`src/rtl/punc_mem_bridge_if.sv`:
```
// punc_mem_bridge_if: CPU-side and memory-side signals of the PUnC memory bridge
interface punc_mem_bridge_if;
  logic        cpu_req;
  logic        cpu_we;
  logic [15:0] cpu_addr;
  logic [15:0] cpu_wdata;
  logic [15:0] cpu_rdata;
  logic        cpu_done;
  logic        cpu_busy;
  logic        mem_req;
  logic        mem_we;
  logic [15:0] mem_addr;
  logic [15:0] mem_wdata;
  logic        mem_ack;
  logic [15:0] mem_rdata;
  logic        timeout;
  modport slave (
    input  cpu_req, cpu_we, cpu_addr, cpu_wdata, mem_ack, mem_rdata,
    output cpu_rdata, cpu_done, cpu_busy, mem_req, mem_we, mem_addr, mem_wdata, timeout
  );
  modport master (
    output cpu_req, cpu_we, cpu_addr, cpu_wdata, mem_ack, mem_rdata,
    input  cpu_rdata, cpu_done, cpu_busy, mem_req, mem_we, mem_addr, mem_wdata, timeout
  );
endinterface

```
`src/rtl/punc_mem_bridge.sv`:
```
// punc_mem_bridge: single-outstanding CPU-to-memory bridge with bounded wait and sticky timeout
module punc_mem_bridge #(
  parameter logic [7:0] TIMEOUT_CYCLES = 8'd255
) (
  input logic clk,
  input logic rst,
  punc_mem_bridge_if.slave bus
);
  typedef enum logic [1:0] {IDLE, REQ, DONE} state_t;
  state_t      state_q, state_d;
  logic [7:0]  cnt_q, cnt_d;
  logic        we_q, we_d;
  logic [15:0] addr_q, addr_d;
  logic [15:0] wdata_q, wdata_d;
  logic [15:0] rdata_q, rdata_d;
  logic        to_q, to_d;
  always_comb begin
    state_d = state_q;
    cnt_d   = cnt_q;
    we_d    = we_q;
    addr_d  = addr_q;
    wdata_d = wdata_q;
    rdata_d = rdata_q;
    to_d    = to_q;
    case (state_q)
      IDLE: if (bus.cpu_req) begin
        we_d    = bus.cpu_we;
        addr_d  = bus.cpu_addr;
        wdata_d = bus.cpu_wdata;
        cnt_d   = 8'd0;
        state_d = REQ;
      end
      REQ: if (bus.mem_ack) begin
        rdata_d = we_q ? rdata_q : bus.mem_rdata;
        state_d = DONE;
      end else if (cnt_q == TIMEOUT_CYCLES - 8'd1) begin
        to_d    = 1'b1;
        state_d = DONE;
      end else begin
        cnt_d = cnt_q + 8'd1;
      end
      default: state_d = IDLE;
    endcase
  end
  always_ff @(posedge clk) begin
    if (rst) begin
      state_q <= IDLE;
      cnt_q   <= 8'd0;
      we_q    <= 1'b0;
      addr_q  <= 16'd0;
      wdata_q <= 16'd0;
      rdata_q <= 16'd0;
      to_q    <= 1'b0;
    end else begin
      state_q <= state_d;
      cnt_q   <= cnt_d;
      we_q    <= we_d;
      addr_q  <= addr_d;
      wdata_q <= wdata_d;
      rdata_q <= rdata_d;
      to_q    <= to_d;
    end
  end
  assign bus.mem_req   = state_q == REQ;
  assign bus.cpu_done  = state_q == DONE;
  assign bus.cpu_busy  = state_q != IDLE;
  assign bus.mem_we    = we_q;
  assign bus.mem_addr  = addr_q;
  assign bus.mem_wdata = wdata_q;
  assign bus.cpu_rdata = rdata_q;
  assign bus.timeout   = to_q;
endmodule
```
`src/flat_wrapper.sv`:
```
// flat-port wrapper written by rule: the top's interface ports become plain ports
module punc_mem_bridge_flat 
#(
  parameter logic [7:0] TIMEOUT_CYCLES = 8'd255
)
  (clk, rst, bus_cpu_req, bus_cpu_we, bus_cpu_addr, bus_cpu_wdata, bus_mem_ack, bus_mem_rdata, bus_cpu_rdata, bus_cpu_done, bus_cpu_busy, bus_mem_req, bus_mem_we, bus_mem_addr, bus_mem_wdata, bus_timeout);
  punc_mem_bridge_if bus_i ();
  input logic clk;
  input logic rst;
  input wire logic [$bits(bus_i.cpu_req)-1:0] bus_cpu_req;
  input wire logic [$bits(bus_i.cpu_we)-1:0] bus_cpu_we;
  input wire logic [$bits(bus_i.cpu_addr)-1:0] bus_cpu_addr;
  input wire logic [$bits(bus_i.cpu_wdata)-1:0] bus_cpu_wdata;
  input wire logic [$bits(bus_i.mem_ack)-1:0] bus_mem_ack;
  input wire logic [$bits(bus_i.mem_rdata)-1:0] bus_mem_rdata;
  output wire logic [$bits(bus_i.cpu_rdata)-1:0] bus_cpu_rdata;
  output wire logic [$bits(bus_i.cpu_done)-1:0] bus_cpu_done;
  output wire logic [$bits(bus_i.cpu_busy)-1:0] bus_cpu_busy;
  output wire logic [$bits(bus_i.mem_req)-1:0] bus_mem_req;
  output wire logic [$bits(bus_i.mem_we)-1:0] bus_mem_we;
  output wire logic [$bits(bus_i.mem_addr)-1:0] bus_mem_addr;
  output wire logic [$bits(bus_i.mem_wdata)-1:0] bus_mem_wdata;
  output wire logic [$bits(bus_i.timeout)-1:0] bus_timeout;
  assign bus_i.cpu_req = bus_cpu_req;
  assign bus_i.cpu_we = bus_cpu_we;
  assign bus_i.cpu_addr = bus_cpu_addr;
  assign bus_i.cpu_wdata = bus_cpu_wdata;
  assign bus_i.mem_ack = bus_mem_ack;
  assign bus_i.mem_rdata = bus_mem_rdata;
  assign bus_cpu_rdata = bus_i.cpu_rdata;
  assign bus_cpu_done = bus_i.cpu_done;
  assign bus_cpu_busy = bus_i.cpu_busy;
  assign bus_mem_req = bus_i.mem_req;
  assign bus_mem_we = bus_i.mem_we;
  assign bus_mem_addr = bus_i.mem_addr;
  assign bus_mem_wdata = bus_i.mem_wdata;
  assign bus_timeout = bus_i.timeout;
  punc_mem_bridge #(.TIMEOUT_CYCLES(TIMEOUT_CYCLES)) u_core (.clk(clk), .rst(rst), .bus(bus_i));
endmodule
```
`config.mk`:
```
export PLATFORM = asap7
export DESIGN_NAME = punc_mem_bridge_flat
export DESIGN_NICKNAME = d
export VERILOG_FILES = /design/src/rtl/punc_mem_bridge_if.sv /design/src/rtl/punc_mem_bridge.sv /design/src/flat_wrapper.sv
export SDC_FILE = /design/constraint.sdc
export NUM_CORES = 1
export LEC_CHECK = 0
export ABC_AREA = 1
export BUFFER_PORTS_ARGS = -buffer_cell BUFx2_ASAP7_75t_R
export CORE_UTILIZATION = 55
export CORNER = BC
export DETAILED_ROUTE_END_ITERATION = 7
export PLACE_DENSITY = 0.83
export SLEW_MARGIN = 0
export SYNTH_ARGS = -nofsm -noshare
export SYNTH_HDL_FRONTEND = slang
export SYNTH_SLANG_ARGS = --single-unit
```
`constraint.sdc`:
```
# times in ps, capacitances in fF
create_clock -name clk -period 480 [get_ports clk]
set_clock_uncertainty 5 [all_clocks]
set_input_delay 96 -clock clk [delete_from_list [all_inputs] [get_ports clk]]
set_output_delay 96 -clock clk [all_outputs]
set_load 0.5 [all_outputs]
```
==> metrics.yaml, run 1 <==
drt_iter0_markers: 79
slew_viol_final: 0
grt_max_degree: 36
die-area_um2: 106
cp_cell_sequence: "AND2x2, NAND2x1, NAND2x1, OAI21x1, INVx2, NAND2x1, AOI21x1"
cp-end-kind: "flop"
arrival_ps: 296
grt_remaining_overflow: 0
postRouteAntennaNets: 0
cp_slowest_cell: "NAND2x1"
std_cell_rows: 30
hold_viol_final: 0
fin_crit_sh_pct: 55.9
wl_m3_um: 324
antenna_cells: 0
max_stage_delay_ps: 58
critPathLaunchType: "flop"
clock.fmax_ghz: 3.73
power_density_mw_per_mm2: 8900
start_util_pct: 56.8
path_buf_inv: 1
port_buffers: 105
layout_commonest_cell: "BUFx2"
setup_violations: 0
syn_area_um2: 38.0
tightest_slew_ps: 172
layout-drive-gt1-share_pct: 53.7
path_clk_slew_ps: 20
fp.dieW_um: 10.3
path_delay_family: "simple AND/OR/NAND/NOR gates"
routed_wl_um: 720
cts_resized: 0
setup_ws_ps: 212
cts_buffer_depth: 2
syn_inst: 302
synth_nets: 355
cts_tree: "done"
ys_seq_elements: 60
grt_pass1_vias: 2696
wl_per_cell_um: 1.54
final_cell_mix: "BUFx2 (116), OA21x2 (69), INVx1 (64), DFFHQNx1 (60), NAND2x1 (31)"
p_leak_uw: 0.0280
nets: 457
cts_setup_buffers: 0
clockRootBuffer: "BUFx2"
utilization_pct: 71.4
status: "completed"
track_usage_pct: 8.57
insertion_delay_ps: 44
ys_warn_count: 1
ys_types: 18
cts_buffers: 9
cts.sinks: 60
gp_congestion: 0.517
critical_path_class: "flop to flop"
fillers: 368
critical_path.most_common_cell: "NAND2x1"
io_pins: 106
coreArea_um2: 66.9
wl_m4_um: 54
rsz0062_at_grt: "no"
slew_headroom_pct: 46.4
cp_max_fo: 35
viasPerCell: 5.84
layout_min_cycle_time_ps: 268
num_vias: 2734
die_y_um: 10.3
dr.pass1.iters: 2
syn_to_final_growth_pct: 25.8
synth.avg_cell_area_um2: 0.126
crit_required_ps: 507
drcViolationCount: 0
dpl.hpwl_um: 544
cts_htree_levels: 3
tns_ps: 0
grt_pass1_wl_um: 1190
seq_area_frac_synth_pct: 46.0
top_layer_used: "M5"
wl_m2_um: 288
dp_slack_ps: 174
min_path_type: "flop to flop"
ir_worst_vdd_mv: 2.28
postCtsHoldBufs: 0
cap_violations: 0
where the power goes:
part | switching [µW] | internal, µW
Clock | 64.9 | 67.9
Combinational | 36.4 | 45.5
Sequential | 5.76 | 205
Total | 107 | 319
worst paths after layout:
check,start,end,slack (ps),depth (start not counted)
worst max-delay path,u_core.state_q[0]$_SDFFE_PP0P_,u_core.cnt_q[3]$_SDFFE_PP0P_,212,7
worst min-delay path,u_core.cnt_q[5]$_SDFFE_PP0P_,u_core.cnt_q[5]$_SDFFE_PP0P_,40,3
worst max register to register,u_core.state_q[0]$_SDFFE_PP0P_,u_core.cnt_q[3]$_SDFFE_PP0P_,212,7
worst min register to register,u_core.cnt_q[5]$_SDFFE_PP0P_,u_core.cnt_q[5]$_SDFFE_PP0P_,40,3
flip-flops by register name, indices dropped and copies added, names as in the netlist:
name / flops
u_core.state_q: 2
u_core.bus.mem_addr: 16
u_core.bus.timeout: 1
u_core.bus.mem_wdata: 16
u_core.bus.cpu_rdata: 16
u_core.cnt_q: 8
u_core.bus.mem_we: 1
cells by family after synthesis:
logic type / Yosys count / synth area share [%]
buffers and inverters: 83 / 11.2
AO/OA/AOI/OAI: 99 / 27.7
XOR/XNOR: 2 / 0.844
AND/OR/NAND/NOR: 58 / 14.2
flip-flops: 60 / 46.0
tightest hold or removal path: cells and delay by family (launching register included):
kind                   cells  cell delay, ps
buffers and inverters      1               7
AOI/OAI and AO/OA          1               6
and+or+nand+nor            1               6
DFF                        1              40
routing by layer:
metal,GRT usage (%),vias to the layer above
M1,-,1149
M2,19.0,1362
M3,15.3,155
M4,3.22,68
M5,4.79,0
M6,0,0
M7,0,-
synthesized netlist by cell type:
cell | instances | area share [%]
AND2x2 | 4 | 0.92
AND3x1 | 3 | 0.69
AOI21x1 | 11 | 3.4
BUFx2 | 13 | 2.5
BUFx3 | 2 | 0.46
BUFx6f | 1 | 0.38
DFFHQNx1 | 60 | 46
INVx1 | 64 | 7.4
INVx2 | 3 | 0.46
NAND2x1 | 31 | 7.1
NAND2x2 | 2 | 0.77
NOR2x1 | 15 | 3.5
NOR2x2 | 1 | 0.38
NOR3x1 | 2 | 0.84
OA211x2 | 16 | 4.9
OA21x2 | 69 | 19
OAI21x1 | 3 | 0.92
XOR2x2 | 2 | 0.84
area by class of cell:
class | instances | area (µm²) | share of cell area, %
Sequential cell | 60 | 17.5 | 36.6
Inverter | 67 | 2.97 | 6.22
Multi-Input combinational cell | 159 | 16.3 | 34.0
Timing Repair Buffer | 107 | 7.83 | 16.4
Tap cell | 60 | 1.75 | 3.66
Clock buffer | 15 | 1.50 | 3.14
through the flow:
step,hold WS (ps),power [µW],std cells,instance area (µm²)
2_1_floorplan,38.5,273,302,38.0
3_3_place_gp,39.6,300,453,46.3
3_5_place_dp,40.6,300,453,46.3
4_1_cts,40.8,427,468,47.8
5_1_grt,42.8,438,468,47.8
6_report,40.1,426,468,47.8
Power figures use the tool's default switching activity.
==> run 2, diff against run 1 <==
Settings changed: CORE_UTILIZATION 55 to 46, PLACE_DENSITY 0.83 to 0.74.
Clock period 480 ps to 240 ps, I/O delays scaled along.
==> run 2 against run 1 <==
Against the previous run: flip-flop and latch count stayed put; cell count is 1.9% higher; setup slack worse by 170 ps; largest power group unchanged; largest cell class unchanged; maximum frequency is 38% higher.
==> metrics.yaml, run 2 (synthesis results as in run 1) <==
path_clk_slew_ps: 21  # was 20 ps
cp_slowest_cell: "DFFHQNx1"  # was NAND2x1
drcViolationCount: 0  # unchanged
nets: 461  # was 457
path_buf_inv: 1  # unchanged
whs_endpoint: "u_core.cnt_q[4]$_SDFFE_PP0P_"  # was u_core.cnt_q[5]$_SDFFE_PP0P_
critPathLaunchType: "flop"  # unchanged
cts_resized: 0  # unchanged
rrSetupSlack_ps: 46  # was 212 ps
grt_remaining_overflow: 0  # unchanged
gp_congestion: 0.524  # was 0.517
grt_pass1_vias: 2802  # was 2,696
r2r_start: "u_core.state_q[0]$_SDFFE_PP0P_"  # unchanged
die-area_um2: 123  # was 106 µm²
p_leak_uw: 0.0283  # was 0.0280 µW
min_path_type: "input pin to flop"  # was flop to flop
die_y_um: 11.1  # was 10.3 µm
cts.sinks: 60  # unchanged
dr.pass1.iters: 3  # was 2
cts_setup_buffers: 0  # unchanged
cp-end-kind: "flop"  # unchanged
start_util_pct: 47.3  # was 56.8%
drt_iter0_markers: 61  # was 79
layout_min_cycle_time_ps: 194  # was 268 ps
syn_to_final_growth_pct: 26.7  # was 25.8%
max_stage_delay_ps: 48  # was 58 ps
clock.fmax_ghz: 5.16  # was 3.73 GHz
worstHoldPathCells: 2  # was 3
fin_crit_sh_pct: 80.8  # was 55.9%
cap_violations: 0  # unchanged
cts_htree_levels: 3  # unchanged
critical_path_class: "flop to flop"  # unchanged
layout-drive-gt1-share_pct: 54.0  # was 53.7%
crit_required_ps: 271  # was 507 ps
slew_viol_final: 0  # unchanged
postCtsHoldBufs: 0  # unchanged
slew_headroom_pct: 72.9  # was 46.4%
cts_tree: "done"  # unchanged
setup_violations: 0  # unchanged
grt_max_degree: 54  # was 36
path_delay_family: "simple AND/OR/NAND/NOR gates"  # unchanged
port_buffers: 105  # unchanged
reg2reg_depth: 5  # was 7
worstReg2RegEnd: "u_core.bus.mem_wdata[14]$_SDFFE_PP0P_"  # was u_core.cnt_q[3]$_SDFFE_PP0P_
std_cell_rows: 33  # was 30
fp.dieW_um: 11.1  # was 10.3 µm
rsz0062_at_grt: "no"  # unchanged
dpl.hpwl_um: 559  # was 544 µm
io_pins: 106  # unchanged
post-route-cell-area_um2: 48.1  # was 47.8 µm²
viasPerCell: 5.79  # was 5.84
postRouteAntennaNets: 0  # unchanged
crit_cells: 5  # was 7
cts_buffers: 9  # unchanged
num_vias: 2762  # was 2,734
arrival_ps: 224  # was 296 ps
wl_per_cell_um: 1.55  # was 1.54 µm
critical_path.most_common_cell: "OA21x2"  # was NAND2x1
ir_worst_vdd_mv: 3.72  # was 2.28 mV
final_cell_mix: "BUFx2 (114), OA21x2 (69), INVx1 (64), DFFHQNx1 (60), NAND2x1 (31)"  # was BUFx2 (116), OA21x2 (69), INVx1 (64), DFFHQNx1 (60), NAND2x1 (31)
routed_wl_um: 741  # was 720 µm
tightest_slew_ps: 86.7  # was 172 ps
power_density_mw_per_mm2: 16900  # was 8900 mW/mm²
status: "completed"  # unchanged
min-delay-start: "rst"  # was u_core.cnt_q[5]$_SDFFE_PP0P_
cp_cell_sequence: "AND2x2, NAND2x1, BUFx3, OA21x2, OA21x2"  # was AND2x2, NAND2x1, NAND2x1, OAI21x1, INVx2, NAND2x1, AOI21x1
post_dp_cell_area_um2: 46.9  # was 46.3 µm²
antenna_cells: 0  # unchanged
layout_commonest_cell: "BUFx2"  # unchanged
clockRootBuffer: "BUFx2"  # unchanged
hold_viol_final: 0  # unchanged
grt_pass1_wl_um: 1220  # was 1190 µm
cts_buffer_depth: 2  # unchanged
cp_max_fo: 24  # was 35
track_usage_pct: 7.74  # was 8.57%
insertion_delay_ps: 44  # about the same
coreArea_um2: 80.4  # was 66.9 µm²
tns_ps: 0  # unchanged
-- run 2: metal layers --
metal / routed length (µm) / up-vias / global-route usage, %
M2: 293 / 1385 / 16.4
M7: 0 / - / 0
M3: 322 / 153 / 14.1
M1: - / 1156 / -
M5: 52 / 0 / 4.20
M6: 0 / 0 / 0
M4: 73 / 68 / 3.55
-- run 2: metrics by stage --
step | setup slack, ps | power (µW) | utilization [%] | std cells | hold slack (ps)
2_1_floorplan | 71.1 | 547 | - | 302 | 38.5
3_3_place_gp | 47.5 | 602 | 58.4 | 463 | 40.0
3_5_place_dp | 45.7 | 603 | 58.4 | 463 | 39.9
4_1_cts | 46.1 | 817 | 59.9 | 477 | 15.4
5_1_grt | 39.3 | 838 | 59.9 | 477 | 14.2
6_report | 46.2 | 812 | 59.9 | 477 | 15.9
-- run 2: final cells by class --
cell class | count | area (µm²)
Clock buffer | 13 | 1.12
Clock inverter | 1 | 0.0729
Fill cell | 445 | 32.2
Inverter | 67 | 2.97
Multi-Input combinational cell | 159 | 16.3
Sequential cell | 60 | 17.5
Tap cell | 66 | 1.92
Timing Repair Buffer | 111 | 8.30
-- run 2: worst max-delay path by stage --
stage | start | endpoint | slack [ps]
final | u_core.state_q[0]$_SDFFE_PP0P_ | u_core.bus.mem_wdata[14]$_SDFFE_PP0P_ | 46
after global routing | u_core.state_q[0]$_SDFFE_PP0P_ | u_core.bus.mem_addr[1]$_SDFFE_PP0P_ | 39
after CTS | u_core.state_q[1]$_SDFFE_PP0P_ | bus_mem_req | 46
after detailed placement | u_core.state_q[0]$_SDFFE_PP0P_ | u_core.bus.mem_wdata[14]$_SDFFE_PP0P_ | 46
after global placement | u_core.state_q[0]$_SDFFE_PP0P_ | u_core.bus.mem_wdata[12]$_SDFFE_PP0P_ | 47
after floorplan | u_core.cnt_q[0]$_SDFFE_PP0P_ | u_core.cnt_q[6]$_SDFFE_PP0P_ | 71
-- run 2: where the power goes --
group | internal, µW | switching (µW) | total (µW)
logic | 92.0 | 73.7 | 166
clock network | 91.6 | 133 | 224
registers | 410 | 11.5 | 422
==> run 3, diff against run 2 <==
Clock period 240 ps to 174 ps, I/O delays scaled along.
==> run 3 against run 2 <==
Against the previous run: clock-buffer cell count unchanged; critical path type is now flop to primary output; power up 62%; largest power group unchanged; first-iteration DRC count down 8.2%; hold slack worse by 13 ps; sequential share of layout area down 2.3 points; die area unchanged; combinational power up 50%; setup slack worse by 43 ps.
==> metrics.yaml, run 3 (synthesis results as in run 1) <==
tightest_slew_ps: 57.5  # was 86.7 ps
final_cell_mix: "BUFx2 (122), OA21x2 (69), INVx1 (62), DFFHQNx1 (60), NAND2x1 (31)"  # was BUFx2 (114), OA21x2 (69), INVx1 (64), DFFHQNx1 (60), NAND2x1 (31)
ir_worst_vdd_mv: 11.0  # was 3.72 mV
layout_commonest_cell: "BUFx2"  # unchanged
io_pins: 106  # unchanged
drt_iter0_markers: 56  # was 61
grt_remaining_overflow: 0  # unchanged
std_cell_rows: 33  # unchanged
syn_to_final_growth_pct: 35.2  # was 26.7%
track_usage_pct: 7.84  # was 7.74%
wl_per_cell_um: 1.51  # was 1.55 µm
critical_path_class: "flop to primary output"  # was flop to flop
antenna_cells: 0  # unchanged
fin_crit_sh_pct: 98.2
comb_power_share_pct: 18.9  # was 20.4%
slew_headroom_pct: 82.0  # was 72.9%
die_y_um: 11.1  # unchanged
grt_pass1_vias: 2800  # was 2,802
fp.dieW_um: 11.1  # unchanged
crit_required_ps: 134  # was 271 ps
hold_viol_final: 0  # unchanged
cts_tree: "done"  # unchanged
finalNonFillerCells: 503  # was 477
drcViolationCount: 0  # unchanged
cp_max_fo: 3  # was 24
path_clk_slew_ps: 24  # was 21 ps
gp_congestion: 0.537  # was 0.524
cts_htree_levels: 3  # unchanged
arrival_ps: 131  # was 224 ps
num_vias: 2923  # was 2,762
clock.fmax_ghz: 5.85
worstHoldPathCells: 2  # unchanged
port_buffers: 105  # unchanged
clockRootBuffer: "BUFx2"  # unchanged
min_path_type: "input pin to flop"  # unchanged
status: "completed"  # unchanged
tns_ps: 0  # unchanged
dpl.hpwl_um: 560  # was 559 µm
layout-drive-gt1-share_pct: 57.4  # was 54.0%
reg2reg_depth: 8  # was 5
cts_buffers: 9  # unchanged
nets: 485  # was 461
switchingPower_uw: 330  # was 218 µW
p_clk_share_pct: 36.9  # was 27.6%
fillers: 473  # was 445
p_int_uw: 984  # was 594 µW
coreArea_um2: 80.4  # unchanged
layout_min_cycle_time_ps: 171
die-area_um2: 123  # unchanged
routed_wl_um: 761  # was 741 µm
p_leak_uw: 0.0317  # was 0.0283 µW
critPathLaunchType: "flop"  # unchanged
grt_max_degree: 54  # unchanged
slew_viol_final: 0  # unchanged
cts_buffer_depth: 2  # unchanged
grt_pass1_wl_um: 1240  # was 1220 µm
cp-end-kind: "primary output"  # was flop
setup_violations: 0  # unchanged
placedCellCount: 474  # was 463
switching_share_pct: 25.1  # was 26.8%
cap_violations: 0  # unchanged
viasPerCell: 5.81  # was 5.79
power_density_mw_per_mm2: 25600  # was 16,900 mW/mm²
power_frac_seq_pct: 44.2  # was 52.0%
postRouteAntennaNets: 0  # unchanged
dr.pass1.iters: 4  # was 3
insertion_delay_ps: 45  # was 44 ps
rsz0062_at_grt: "yes"  # was no
start_util_pct: 47.3  # unchanged
cts.sinks: 60  # unchanged
-- run 3: changes by cell type in the layout (fill, tap and decap cells not counted), moves of 2 or more --
cell    delta
BUFx6f     +4
BUFx24     +2
BUFx3     +13
BUFx4f     -4
BUFx2      +8
INVx2      +2
INVx1      -2
-- run 3: layout make-up --
type | instances | area, µm² | share of cell area, %
Clock buffer | 13 | 1.84 | 3.58
Clock inverter | 3 | 0.248 | 0.483
Inverter | 67 | 3.00 | 5.85
Multi-Input combinational cell | 159 | 16.3 | 31.8
Sequential cell | 60 | 17.5 | 34.1
Tap cell | 66 | 1.92 | 3.75
Timing Repair Buffer | 135 | 10.5 | 20.5
-- run 3: final timing paths --
| check | startpoint | endpoint | slack, ps |
|---|---|---|---|
| max | u_core.state_q[1]$_SDFFE_PP0P_ | bus_cpu_busy | 3 |
| max reg2reg | u_core.state_q[0]$_SDFFE_PP0P_ | u_core.state_q[1]$_SDFFE_PP0P_ | 4 |
| min reg2reg | u_core.bus.timeout$_SDFFE_PP0P_ | u_core.bus.timeout$_SDFFE_PP0P_ | 41 |
| min | bus_mem_rdata[12] | u_core.bus.cpu_rdata[12]$_SDFFE_PP0P_ | 3 |
-- run 3: power groups by stage --
stage	clock, µW	sequential (µW)	combinational [µW]
final	485	581	249
after floorplan	0	601	154
after CTS	489	581	244
after global routing	508	583	262
after global placement	0	601	238
after detailed placement	0	602	239
-- run 3: per-stage QoR --
| step | area [µm²] | utilization (%) | hold WS, ps | power (µW) | setup WS (ps) |
|---|---|---|---|---|---|
| global placement | 48.1 | 59.8 | 40.0 | 839 | 7.17 |
| detailed placement | 48.1 | 59.8 | 40.7 | 840 | 4.60 |
| CTS | 50.5 | 62.9 | 0.804 | 1310 | 0.137 |
| floorplan | 38.0 | - | 38.5 | 754 | 5.10 |
| global route | 51.4 | 63.9 | 0.276 | 1350 | -3.30 |
| finish | 51.4 | 63.9 | 3.06 | 1310 | 3.16 |
-- run 3: critical path, cell delays in order, from the launching register on --
cell	delay (ps)
DFFHQNx1	46
AND2x2	23
INVx2	6
BUFx3	11
-- run 3: timing repair --
item | in CTS | in global routing
endpoints found under the hold margin | 0 | 10
setup endpoints to repair | 3 | 9
setup buffers | 3 | 0
gates resized for setup | 1 | 5
pin swaps | 2 | 5
hold buffers | 0 | 10
-- run 3: per-layer routing --
layer | vias to the layer above | track usage (%) | share of wire (%) | wire length [µm]
M1 | 1206 | - | - | -
M2 | 1485 | 16.1 | 39 | 294
M3 | 162 | 14.5 | 46 | 347
M4 | 70 | 3.32 | 8.8 | 67
M5 | 0 | 4.74 | 6.6 | 50
M6 | 0 | 0 | 0 | 0
M7 | - | 0 | 0 | 0
